--- src/rtl/channel_select_ctrl.sv ---
// Channel select control for binary_encoder.
// Conditions three raw push-buttons (2-FF sync + debounce + press detect) and a
// scan-mode switch (2-FF sync), then drives a 2-bit channel index that is either
// stepped by hand or auto-scanned. A three-state FSM gates the enable output.
module channel_select_ctrl #(
    parameter int DEBOUNCE_CYCLES = 16,
    parameter int SCAN_PERIOD     = 1000
) (
    input  logic       clk,
    input  logic       rst_n,
    input  logic       btn_next,
    input  logic       btn_prev,
    input  logic       btn_en,
    input  logic       scan_mode,
    output logic [1:0] val,
    output logic       en,
    output logic       step_pulse
);

    localparam int DEB_CW  = $clog2(DEBOUNCE_CYCLES);
    localparam int SCAN_CW = $clog2(SCAN_PERIOD);
    localparam logic [DEB_CW-1:0]  DEB_LAST  = DEB_CW'(DEBOUNCE_CYCLES - 1);
    localparam logic [SCAN_CW-1:0] SCAN_LAST = SCAN_CW'(SCAN_PERIOD - 1);

    // Button lane order: 0 = next, 1 = prev, 2 = enable toggle.
    localparam int B_NEXT = 0;
    localparam int B_PREV = 1;
    localparam int B_EN   = 2;

    typedef enum logic [1:0] {
        ST_OFF    = 2'd0,
        ST_MANUAL = 2'd1,
        ST_SCAN   = 2'd2
    } state_t;

    logic [2:0]        btn_raw;
    logic [2:0]        btn_s1;
    logic [2:0]        btn_s2;
    logic [2:0]        btn_deb;
    logic [2:0]        btn_deb_q;
    logic [2:0]        btn_press;
    logic [DEB_CW-1:0] deb_cnt [3];

    logic scan_s1;
    logic scan_s2;

    state_t             state;
    state_t             state_next;
    logic [1:0]         val_next;
    logic [SCAN_CW-1:0] scan_timer;
    logic [SCAN_CW-1:0] scan_timer_next;

    logic next_press;
    logic prev_press;
    logic en_press;

    assign btn_raw    = {btn_en, btn_prev, btn_next};
    assign next_press = btn_press[B_NEXT];
    assign prev_press = btn_press[B_PREV];
    assign en_press   = btn_press[B_EN];

    // Synchronise, debounce and edge-detect the three buttons; sync the mode switch.
    // NOTE: the debounce counters are a small array but still get an explicit reset,
    // so a level held through reset must re-qualify from a zero count.
    always_ff @(posedge clk or negedge rst_n) begin
        if (!rst_n) begin
            btn_s1    <= '0;
            btn_s2    <= '0;
            btn_deb   <= '0;
            btn_deb_q <= '0;
            btn_press <= '0;
            scan_s1   <= 1'b0;
            scan_s2   <= 1'b0;
            for (int i = 0; i < 3; i++) begin
                deb_cnt[i] <= '0;
            end
        end else begin
            // NOTE: non-blocking assignments so s1 -> s2 -> deb form real pipeline stages.
            btn_s1    <= btn_raw;
            btn_s2    <= btn_s1;
            scan_s1   <= scan_mode;
            scan_s2   <= scan_s1;
            btn_deb_q <= btn_deb;
            btn_press <= btn_deb & ~btn_deb_q;
            for (int i = 0; i < 3; i++) begin
                if (btn_s2[i] == btn_deb[i]) begin
                    deb_cnt[i] <= '0;
                end else if (deb_cnt[i] == DEB_LAST) begin
                    btn_deb[i] <= btn_s2[i];
                    deb_cnt[i] <= '0;
                end else begin
                    deb_cnt[i] <= deb_cnt[i] + DEB_CW'(1);
                end
            end
        end
    end

    // FSM state, channel index, enable, step strobe and scan timer registers.
    always_ff @(posedge clk or negedge rst_n) begin
        if (!rst_n) begin
            state      <= ST_OFF;
            val        <= 2'b00;
            en         <= 1'b0;
            step_pulse <= 1'b0;
            scan_timer <= '0;
        end else begin
            state      <= state_next;
            val        <= val_next;
            en         <= (state_next != ST_OFF);
            step_pulse <= (val_next != val);
            scan_timer <= scan_timer_next;
        end
    end

    // Next-state, next channel index and scan timer; enable press wins over everything.
    always_comb begin
        // NOTE: every output of this block is defaulted first so no path infers a latch.
        state_next      = state;
        val_next        = val;
        scan_timer_next = '0;
        unique case (state)
            ST_OFF: begin
                if (en_press) begin
                    state_next = scan_s2 ? ST_SCAN : ST_MANUAL;
                end
            end
            ST_MANUAL: begin
                if (en_press) begin
                    state_next = ST_OFF;
                end else begin
                    if (scan_s2) begin
                        state_next = ST_SCAN;
                    end
                    // Opposite presses in the same cycle cancel out.
                    if (next_press && !prev_press) begin
                        val_next = val + 2'd1;
                    end else if (prev_press && !next_press) begin
                        val_next = val - 2'd1;
                    end
                end
            end
            ST_SCAN: begin
                if (en_press) begin
                    state_next = ST_OFF;
                end else if (!scan_s2) begin
                    state_next = ST_MANUAL;
                end else if (scan_timer == SCAN_LAST) begin
                    val_next = val + 2'd1;
                end else begin
                    scan_timer_next = scan_timer + SCAN_CW'(1);
                end
            end
            default: begin
                state_next = ST_OFF;
            end
        endcase
    end

endmodule
--- config.mk ---
export PLATFORM = asap7
export DESIGN_NAME = channel_select_ctrl
export DESIGN_NICKNAME = d
export VERILOG_FILES = /design/src/rtl/channel_select_ctrl.sv
export SDC_FILE = /design/constraint.sdc
export NUM_CORES = 1
export LEC_CHECK = 0
export BUFFER_PORTS_ARGS = -buffer_cell BUFx2_ASAP7_75t_R
export CAP_MARGIN = 30
export CORE_MARGIN = 3
export CORE_UTILIZATION = 40
export CORNER = BC
export CTS_CLUSTER_SIZE = 10
export DETAILED_ROUTE_END_ITERATION = 8
export PLACE_DENSITY = 0.63
export SYNTH_ARGS = -nofsm -noshare
export SYNTH_HDL_FRONTEND = slang
export SYNTH_SLANG_ARGS = --single-unit
--- constraint.sdc ---
# times in ps, capacitances in fF
create_clock -name clk -period 360 [get_ports clk]
set_input_delay 36 -clock clk [delete_from_list [all_inputs] [get_ports clk]]
set_output_delay 36 -clock clk [all_outputs]
set_load 10 [all_outputs]
=== Word level (Yosys, flattened, before mapping) ===
Cells that the tools add are included.

* Bits in registers: 45
* Output and inout bits: 4
* Word-level logic and storage cells: 71

* Add/sub/neg operators: 6
* Equality and inequality tests: 10
* Mux-type cells: 24
* Bitwise operators: 5
* Reduce and logical (&&, ||, !) cells: 9

{| class="wikitable"
|+ Operators with widths
! cell !! count
|-
| $mux 10 || 4
|-
| $mux 2 || 12
|-
| $mux 4 || 6
|-
| $add 4x1->4 const B || 3
|-
| $eq 4x4->1 const B || 3
|-
| $add 10x1->10 const B || 1
|-
| $eq 10x10->1 const B || 1
|-
| $pmux 2 s3 || 1
|-
| $reduce_and 2->1 || 3
|-
| $pmux 2 s2 || 1
|-
| $and 3x3->3 || 1
|-
| $eq 1x1->1 || 3
|-
| $not 1->1 || 3
|-
| $not 3->3 || 1
|-
| $add 2x1->2 const B || 1
|-
| $eq 2x1->1 const B || 1
|-
| $eq 2x2->1 const B || 1
|-
| $logic_and 1x1->1 || 2
|-
| $logic_not 1->1 || 2
|-
| $logic_not 2->1 || 1
|-
| $ne 2x2->1 || 1
|-
| $reduce_bool 2->1 || 1
|-
| $sub 2x1->2 const B || 1
|}

=== Depth between registers and ports, before layout ===
Gate-level depths: netlist of run 1.

* Depth after elaboration: 7
* Gate-level depth with buffers: 5

=== Worst setup path after synthesis of run 1 ===
Ideal clock, no wire load.

* Path type: flip-flop to flip-flop
* Start: register scan_timer[0]
* End: register scan_timer[9]
* Arrival: 188.2 ps
* Required time: 345.4 ps
* Setup slack: 157.1 ps
* Cell stages (with the launch flop): 6
* Path buffers: 0
* Path through: DFFASRHQNx1 -> OR4x2 -> OR4x1 -> OR3x1 -> XOR2x2 -> AND2x2

* Longest elaborated chain between the ends: 5
* Elaborated cells between the ends (all ways): 6
* Those cells by class: add/sub (1); eq/ne (1); mux (4)

{| class="wikitable"
|+ RTL lines
! what !! RTL line !! RTL
|-
| start: declaration || 50 || <nowiki>logic [SCAN_CW-1:0] scan_timer;</nowiki>
|-
| start signal: assignment || 111 || <nowiki>scan_timer <= scan_timer_next;</nowiki>
|-
| $add 10x1->10 / $eq 10x10->1 (equally long branches) || 150, 147 ||
|-
| $mux 10 * || 147 || <nowiki>end else if (scan_timer == SCAN_LAST) begin</nowiki>
|-
| $mux 10 * || 145 || <nowiki>end else if (!scan_s2) begin</nowiki>
|-
| $mux 10 * || 143 || <nowiki>if (en_press) begin</nowiki>
|-
| $mux 10 * || 121 || <nowiki>unique case (state)</nowiki>
|-
| net scan_timer_next[9] || 51 || <nowiki>logic [SCAN_CW-1:0] scan_timer_next;</nowiki>
|}

Mark *: on every way through the listed nets, which the timed path passes. The rest lies on a longest branch.
A chain may end at the register's enable or synchronous reset.

=== Worst setup path after layout of run 1 ===
Ends and elaborated chain as after synthesis.

==> metrics, run 1 <==
status=finished clean; switching power=0.0729 mW; IR drop worst, VDD=1.81 mV; clock latency on the worst-skew pair=40 ps; yosys warns=1; post-route setup slack=149 ps; final hold violations=0; CP Max Fanout=5; CTS sink cnt=45; WHS=4.65 ps; ant diodes=0; synthesized area per cell=0.176 um^2; setup bufs post-CTS=0; Pleak=12.8 nW; worst relative slew slack=0.558; Num CTS Buffers=5; Slew Limit Fails=0; CP arrival=240 ps; combinational power share=0.099; vias in the first global route=1,307; internal power=0.169 mW; Via density=5.25; Die Y=14.2 um; Root Buffer=BUFx2; I/O pins=10; Placed Instances=262; reg2reg end=scan_timer[9]$_DFF_PN0_; Startpoint Class=flop; clock buffer depth=2; initial core utilization=0.419; Buffers on Ports=9; Post-DRT Antenna Nets=0; Hold Path Depth=2; Placer Congestion=0.521; H-tree levels=2; Clock Skews=3.44 ps; fmax=4740 MHz; share of cells above drive strength 1=0.262; worst flop-to-flop path startpoint=scan_timer[0]$_DFF_PN0_; FF-to-FF path depth=5; Area Overhead vs Synth=19.4%; sequential share of power=0.521; worst reg2reg setup slack=149 ps; Final Non-Filler Cells=272; Die W=14.2 um; post-DR wirelength/cell=1.24 um; first-pass GRT wire length=589 um; max-cap viol count=0; GRT Total Usage=0.0230; via count=1,428; synth unique cells=20; WP data required=389 ps; Tcrit/Tclk final=0.585; dpl hpwl=245 um; clock slew at reported path FFs=27 ps; CP endpoint kind=flop; clock share of power=0.380; Core ar.=63.4 um^2; Min-Delay Path Class=in -> reg; Final min period=211 ps; Final setup viols=0; CTS tree=built; starting DRC count in detailed routing=29; register area share after synthesis=0.641; crit path kind=reg -> reg; Hold Crit Start=btn_prev; total grt overflow=0; Cells after Synth=151; Post-Synthesis Cell Area=26.6 um^2; dpl ws=152 ps; Seq cells post-synth=45; RSZ-0062 raised after global routing=false; Hold Crit Endpoint=btn_s1[1]$_DFF_PN0_; die area=200 um^2; Least-Margin Pin Slew=142 ps; largest net degree at the start of global routing=46; FILL cells=334; final net count=221; drt first pass iters=4; setup tns final=0 ps; drt drc=0; Post-Route WL=337 um; switching share of total power=0.301; post-CTS sizing=0; Power, Total=0.242 mW; row count=29; PD cells=7630 mW/mm^2
==> cells by family after synthesis <==
group / count (synthesis) / synth area share
AO/OA/AOI/OAI: 11 / 0.0455
XOR/XNOR: 12 / 0.0729
buffers and inverters: 22 / 0.0362
flip-flops: 45 / 0.641
other: 1 / 0.00164
AND/OR/NAND/NOR: 60 / 0.202
==> power groups by stage <==
stage	sequential, mW	clock (mW)	combinational (mW)
4_1_cts	0.126	0.0948	0.0240
5_1_grt	0.127	0.0999	0.0258
6_report	0.126	0.0920	0.0239
3_3_place_gp	0.130	0	0.0229
2_1_floorplan	0.130	0	0.0173
3_5_place_dp	0.130	0	0.0230
==> layout by cell type, fill, tap and decap left out, drive strengths merged, types with 2 or more instances in the layout <==
cell type	netlist	final
OAI21	5	5
BUF	0	19
INV	22	22
NAND2	12	12
TIEHI	1	45
XOR2	9	9
OA21	3	3
OR2	5	5
AO21	2	2
AND2	15	15
OR3	8	8
XNOR2	3	3
DFFASRHQN	45	45
AND3	14	14
OR4	4	4
==> cell usage after synthesis <==
library cell	number	share of area
AND2x2	15	0.049
AND3x1	14	0.046
AND4x1	1	0.0038
AO21x1	2	0.0066
DFFASRHQNx1	45	0.64
INVx1	22	0.036
NAND2x1	12	0.039
OA21x2	3	0.012
OA33x2	1	0.0055
OAI21x1	5	0.022
OR2x2	5	0.016
OR3x1	7	0.023
OR3x2	1	0.0038
OR4x1	3	0.012
OR4x2	1	0.0044
OR5x1	1	0.0044
TIEHIx1	1	0.0016
XNOR2x1	1	0.0066
XNOR2x2	2	0.012
XOR2x2	9	0.054
==> per-stage QoR <==
stage	cell area (um^2)	utilization
after CTS	31.8	0.501
after detailed placement	30.9	0.487
after global routing	31.8	0.501
after global placement	30.9	0.487
after floorplan	28.5	-
final	31.8	0.501
==> worst max path at each step <==
stage	startpoint	endpoint	slack, ps	cells past startpoint
after floorplan	scan_timer[0]$_DFF_PN0_	scan_timer[9]$_DFF_PN0_	157	5
after global placement	scan_timer[0]$_DFF_PN0_	scan_timer[9]$_DFF_PN0_	153	5
after detailed placement	scan_timer[0]$_DFF_PN0_	scan_timer[9]$_DFF_PN0_	152	5
after CTS	scan_timer[0]$_DFF_PN0_	val[1]$_DFF_PN0_	149	5
after global routing	scan_timer[0]$_DFF_PN0_	val[1]$_DFF_PN0_	145	5
final	scan_timer[0]$_DFF_PN0_	scan_timer[9]$_DFF_PN0_	149	5
==> final cells by class <==
| type | instances | area (um^2) | area share |
|---|---|---|---|
| Clock buffer | 6 | 0.598 | 0.0188 |
| Tap cell | 58 | 1.69 | 0.0533 |
| Sequential cell | 45 | 17.1 | 0.537 |
| Inverter | 22 | 0.962 | 0.0303 |
| Multi-Input combinational cell | 83 | 8.53 | 0.269 |
| Tie cell | 45 | 1.97 | 0.0620 |
| Timing Repair Buffer | 13 | 0.948 | 0.0298 |
==> layer usage <==
layer | track usage | up-vias | wire, um
M1 | - | 558 | -
M2 | 0.0501 | 806 | 135
M3 | 0.0397 | 55 | 157
M4 | 0.0150 | 9 | 32
M5 | 0.00912 | 0 | 12
M6 | 0 | 0 | 0
M7 | 0 | - | 0
==> critical path, cell delays in order (launching register included) <==
cell	delay, ps
DFFASRHQNx1	57
OR4x2	41
OR4x1	36
OR3x1	27
XOR2x2	25
AND2x2	14
==> registers in the layout, indices dropped and copies added, names as in the netlist <==
name	count
val	2
deb_cnt	12
en	1
scan_s1	1
btn_deb	3
btn_press	3
btn_s1	3
btn_s2	3
scan_s2	1
state	2
step_pulse	1
scan_timer	10
btn_deb_q	3
==> timing repair <==
item                                    in CTS  in global routing
hold endpoints to repair                     4                  0
hold buffers                                 4                  0
endpoints found under the setup margin       0                  0
Power figures use the tool's default switching activity.
==> run 2: changes to the inputs <==
- clock period: 360 -> 209 ps (I/O delays scaled with it)
==> run 2 against run 1 <==
Compared with the run above: sequential power grew 72%; cell count grew 5.5%; count of clock-buffer cells in the layout grew 1; non-clock buffer count grew 14; critical path depth is the same; routed wire length grew 6.5%; sequential share of layout area shrank 1.8 points; worst setup slack lost 140 ps; global-route usage grew 0.097 points; clock skew grew 0.062 ps; die area is the same.
==> metrics, run 2 (synthesis gave the netlist of run 1 again) <==
ant diodes=0 (unchanged); Core ar.=63.4 um^2 (unchanged); Slew Limit Fails=0 (unchanged); first-pass GRT wire length=633 um (+7.5%); WL M3=169 um (+7.6%); register area=17.1 um^2 (unchanged); routed wl M4=31 um (-3.1%); placed instance area=31.0 um^2 (+0.57%); FILL cells=321 (-3.9%); Reg with most FFs=deb_cnt; share of cells above drive strength 1=0.310 (+0.0484); max-cap viol count=0 (unchanged); drt first pass iters=2 (-2); GRT Max-Usage Layer=M2; fmax=4890 MHz (+3.1%); dpl hpwl=251 um (+2.7%); WP data required=238 ps (-152 ps); PD cells=12,700 mW/mm^2 (+67%); CP Max Fanout=4 (-1); Crit path largest cell delay=53 ps (-4 ps); commonest cells after routing, fill and taps aside=DFFASRHQNx1, TIEHIx1, BUFx2; fin util=0.518 (+0.0177); max FFs per register=12 (unchanged); Startpoint Class=flop; Post-Route WL=359 um (+6.5%); Buf/Inv on CP=0 (unchanged); Num CTS Buffers=5 (unchanged); drt drc=0 (unchanged); CP max-delay cell=DFFASRHQNx1; status=finished clean; Final min period=204 ps (-6.41 ps); global routing usage on M2=0.0525 (+0.00248); clock slew at reported path FFs=27 ps (about the same); largest net degree at the start of global routing=46 (unchanged); CP arrival=233 ps (-7 ps); dpl ws=3.84 ps (-148 ps); clock buffer depth=2 (unchanged); Via density=5.18 (-1.3%); die area=200 um^2 (unchanged); total grt overflow=0 (unchanged); CP endpoint kind=flop; row count=29 (unchanged); biggest regs=deb_cnt: 12 flops, scan_timer: 10 flops; Pleak=14.1 nW (+9.8%); Buffers on Ports=9 (unchanged); multi-input logic area=8.53 um^2 (unchanged); Area Overhead vs Synth=23.6%; via count=1,487 (+4.1%); final hold violations=0 (unchanged); final net count=235 (+6.3%); initial core utilization=0.419 (unchanged); Die Y=14.2 um (unchanged); Finished Cell Area=32.9 um^2 (+3.5%); H-tree levels=2 (unchanged); Clock Skews=3.51 ps (+0.0619 ps); Placer Congestion=0.524 (+0.56%); clock latency on the worst-skew pair=39 ps (about the same); Least-Margin Pin Slew=147 ps (+5.84 ps); CTS tree=built; Die W=14.2 um (unchanged); crit path kind=reg -> reg; GRT Total Usage=0.0240 (+0.000969); vias in the first global route=1,413 (+8.1%); Root Buffer=BUFx2; CTS sink cnt=45 (unchanged); Min-Delay Path Class=in -> async; Post-DRT Antenna Nets=0 (unchanged); IR drop worst, VDD=3.48 mV (+92%); Tcrit/Tclk final=0.978 (+0.392); worst relative slew slack=0.539 (-0.0183); starting DRC count in detailed routing=46 (+59%); I/O pins=10 (unchanged); M4 usage=0.0144 (-0.000598); Final setup viols=0 (unchanged); crit-path leading delay family=simple AND/OR/NAND/NOR gates; post-DR wirelength/cell=1.25 um (+0.96%); WL M2=149 um (+10%); global routing M3 resource utilization=0.0444 (+0.00470); CP Cell Sequence=OR3x2, OR5x1, OR4x1, OA33x2, XNOR2x1; post-route setup slack=4.64 ps (-145 ps)
-- run 2: worst paths after layout --
| check | endpoint | from | cells after the start | slack [ps] |
|---|---|---|---|---|
| max in group asynchronous | scan_timer[2]$_DFF_PN0_ | rst_n | 1 | 173 |
| hold reg to reg | btn_s2[0]$_DFF_PN0_ | btn_s1[0]$_DFF_PN0_ | 1 | 29 |
| hold / removal | deb_cnt[5]$_DFF_PN0_ | rst_n | 1 | 2 |
| setup / recovery | val[1]$_DFF_PN0_ | scan_timer[1]$_DFF_PN0_ | 5 | 5 |
| min in group clk | btn_s1[0]$_DFF_PN0_ | btn_next | 4 | 13 |
| setup reg to reg | val[1]$_DFF_PN0_ | scan_timer[1]$_DFF_PN0_ | 5 | 5 |
-- run 2: power breakdown --
part / internal [mW] / switching, mW / total, mW
sequential: 0.209 / 0.00847 / 0.217
clock: 0.0601 / 0.0958 / 0.156
combinational: 0.0204 / 0.0246 / 0.0450
-- run 2: metal layers --
layer | part of all wire | up-vias
M7 | 0 | -
M2 | 0.42 | 840
M5 | 0.025 | 0
M1 | - | 586
M4 | 0.086 | 7
M6 | 0 | 0
M3 | 0.47 | 54
-- run 2: per-stage QoR --
| stage | instances | power (mW) | setup TNS (ps) | hold slack (ps) |
|---|---|---|---|---|
| finish | 287 | 0.418 | 0 | 1.96 |
| floorplan | 195 | 0.253 | 0 | 4.00 |
| global route | 287 | 0.435 | -0.659 | 5.55 |
| CTS | 279 | 0.421 | 0 | 0.299 |
| detailed placement | 264 | 0.264 | 0 | 22.1 |
| global placement | 264 | 0.264 | 0 | 22.1 |
-- run 2: layout make-up --
class / count / share of cell area
Tap cell: 58 / 0.0514
Multi-Input combinational cell: 83 / 0.259
Inverter: 22 / 0.0293
Tie cell: 45 / 0.0599
Sequential cell: 45 / 0.519
Clock buffer: 7 / 0.0186
Timing Repair Buffer: 27 / 0.0625
-- run 2: worst reg2reg max path: cells and delay by family (launching register included) --
kind / cells / stage delay (ps)
AND/OR/NAND/NOR: 3 / 97
XOR/XNOR: 1 / 10
AO/OA/AOI/OAI: 1 / 34
flip-flops: 1 / 53
-- run 2: what timing repair did --
| item | in CTS | in global routing |
|---|---|---|
| setup buffers | 0 | 4 |
| gates resized for setup | 0 | 0 |
| hold buffers | 8 | 4 |
| endpoints found under the hold margin | 4 | 4 |
| endpoints found under the setup margin | 0 | 3 |
==> run 3: changes to the inputs <==
==> constraint.sdc (replaced) <==
# times in ps, capacitances in fF
create_clock -name clk -period 209 [get_ports clk]
set_input_delay 31.35 -clock clk [delete_from_list [all_inputs] [get_ports clk]]
set_output_delay 31.35 -clock clk [all_outputs]
set_load 10 [all_outputs]
==> run 3 against run 2 <==
Compared with the run above: first-iteration DRC count shrank 6.5%; count of clock-buffer cells in the layout unchanged; global-route usage did not move; hold slack better by 9.7 ps; critical path type unchanged.
==> metrics, run 3 (synthesis gave the netlist of run 1 again) <==
status=finished clean; setup tns final=0 ps (unchanged); drt first pass iters=2 (unchanged); die area=200 um^2 (unchanged); max FFs per register=12 (unchanged); worst relative slew slack=0.540 (about the same); placed instance area=31.0 um^2 (unchanged); Finished Cell Area=32.6 um^2 (-0.89%); post-CTS sizing=0 (unchanged); FILL cells=320 (-0.31%); Via density=5.20 (+0.32%); I/O pins=10 (unchanged); Tcrit/Tclk final=0.977 (about the same); share of cells above drive strength 1=0.298 (-0.0123); fmax=4900 MHz (about the same); vias in the first global route=1,413 (unchanged); starting DRC count in detailed routing=43 (-6.5%); WL M3=169 um (unchanged); row count=29 (unchanged); PD cells=12,800 mW/mm^2 (+0.50%); first-pass GRT wire length=633 um (unchanged); M4 usage=0.0144 (unchanged); final hold violations=0 (unchanged); largest net degree at the start of global routing=46 (unchanged); fin util=0.514 (-0.00460); Die W=14.2 um (unchanged); Final setup viols=0 (unchanged); Post-Route WL=356 um (-0.84%); CP arrival=233 ps (about the same); H-tree levels=2 (unchanged); CP Max Fanout=4 (unchanged); Core ar.=63.4 um^2 (unchanged); Least-Margin Pin Slew=147 ps (-0.0363 ps); commonest cells after routing, fill and taps aside=DFFASRHQNx1, TIEHIx1, BUFx2; total grt overflow=0 (unchanged); Root Buffer=BUFx2; Crit path largest cell delay=53 ps (about the same); drt drc=0 (unchanged); initial core utilization=0.419 (unchanged); CTS sink cnt=45 (unchanged); Placer Congestion=0.524 (unchanged); ant diodes=0 (unchanged); crit path kind=reg -> reg; CP Cell Sequence=OR3x2, OR5x1, OR4x1, OA33x2, XNOR2x1; WHS=11.7 ps (+9.70 ps); Power, Total=0.417 mW (-0.39%); Num CTS Buffers=5 (unchanged); clock buffer depth=2 (unchanged); GRT Max-Usage Layer=M2; Placed Instances=264 (unchanged); global routing M3 resource utilization=0.0444 (unchanged); via count=1,471 (-1.1%); Slew Limit Fails=0 (unchanged); WP data required=238 ps (about the same); clock slew at reported path FFs=27 ps (about the same); routed wl M4=31 um (unchanged); IR drop worst, VDD=3.47 mV (-0.14%); dpl hpwl=251 um (unchanged); Final min period=204 ps (-0.153 ps); post-route setup slack=4.79 ps (+0.153 ps); Reg with most FFs=deb_cnt; Buffers on Ports=9 (unchanged); register area=17.1 um^2 (unchanged); CTS tree=built; Clock Skews=3.59 ps (+0.0803 ps); final net count=231 (-1.7%); WL M2=149 um (unchanged); Startpoint Class=flop; Die Y=14.2 um (unchanged); Min-Delay Path Class=in -> reg; max-cap viol count=0 (unchanged); post-DR wirelength/cell=1.26 um (+0.57%); biggest regs=deb_cnt: 12 flops, scan_timer: 10 flops; Post-DRT Antenna Nets=0 (unchanged); CP max-delay cell=DFFASRHQNx1; Pleak=13.9 nW (-1.2%); global routing usage on M2=0.0525 (unchanged); GRT Total Usage=0.0240 (unchanged); Area Overhead vs Synth=22.5%; multi-input logic area=8.53 um^2 (unchanged); CP endpoint kind=flop; Final Non-Filler Cells=283 (-1.4%); clock latency on the worst-skew pair=39 ps (about the same); dpl ws=3.84 ps (unchanged)
[run 3: worst paths after layout]
path / cells past startpoint / slack [ps] / end / start
min in group asynchronous: 1 / 12 / deb_cnt[5]$_DFF_PN0_ / rst_n
worst min register to register: 1 / 29 / btn_s2[0]$_DFF_PN0_ / btn_s1[0]$_DFF_PN0_
worst max register to register: 5 / 5 / val[1]$_DFF_PN0_ / scan_timer[1]$_DFF_PN0_
max in group asynchronous: 1 / 163 / scan_timer[2]$_DFF_PN0_ / rst_n
worst max-delay path: 5 / 5 / val[1]$_DFF_PN0_ / scan_timer[1]$_DFF_PN0_
worst min-delay path: 3 / 12 / btn_s1[2]$_DFF_PN0_ / btn_en
[run 3: final cells by class]
cell class | instances | share of cell area
multi-input cells | 83 | 0.262
repair buffers | 23 | 0.0541
tie cells | 45 | 0.0604
flip-flops and latches | 45 | 0.523
clock buffers | 7 | 0.0188
inverters | 22 | 0.0295
well taps | 58 | 0.0519
[run 3: per-layer routing]
metal,vias up,part of all wire
M6,0,0
M2,834,0.42
M3,52,0.47
M5,0,0.017
M7,-,0
M4,7,0.087
M1,578,-
[run 3: repair_timing]
item	CTS	global route
setup buffers	0	4
setup endpoints to repair	0	3
hold buffers	8	0
hold endpoints to repair	4	0
[run 3: power by group]
part / switching (mW) / total (mW) / leakage [nW] / internal, mW
Combinational: 0.0242 / 0.0433 / 8.81 / 0.0191
Clock: 0.0958 / 0.156 / 0.413 / 0.0601
Sequential: 0.00848 / 0.217 / 4.70 / 0.209
[run 3: worst max-delay path: cells and delay by family, from the launching register on]
kind             cells  cell delay [ps]
AND/OR/NAND/NOR      3               97
flip-flops           1               53
AO/OA/AOI/OAI        1               33
XOR/XNOR             1                9
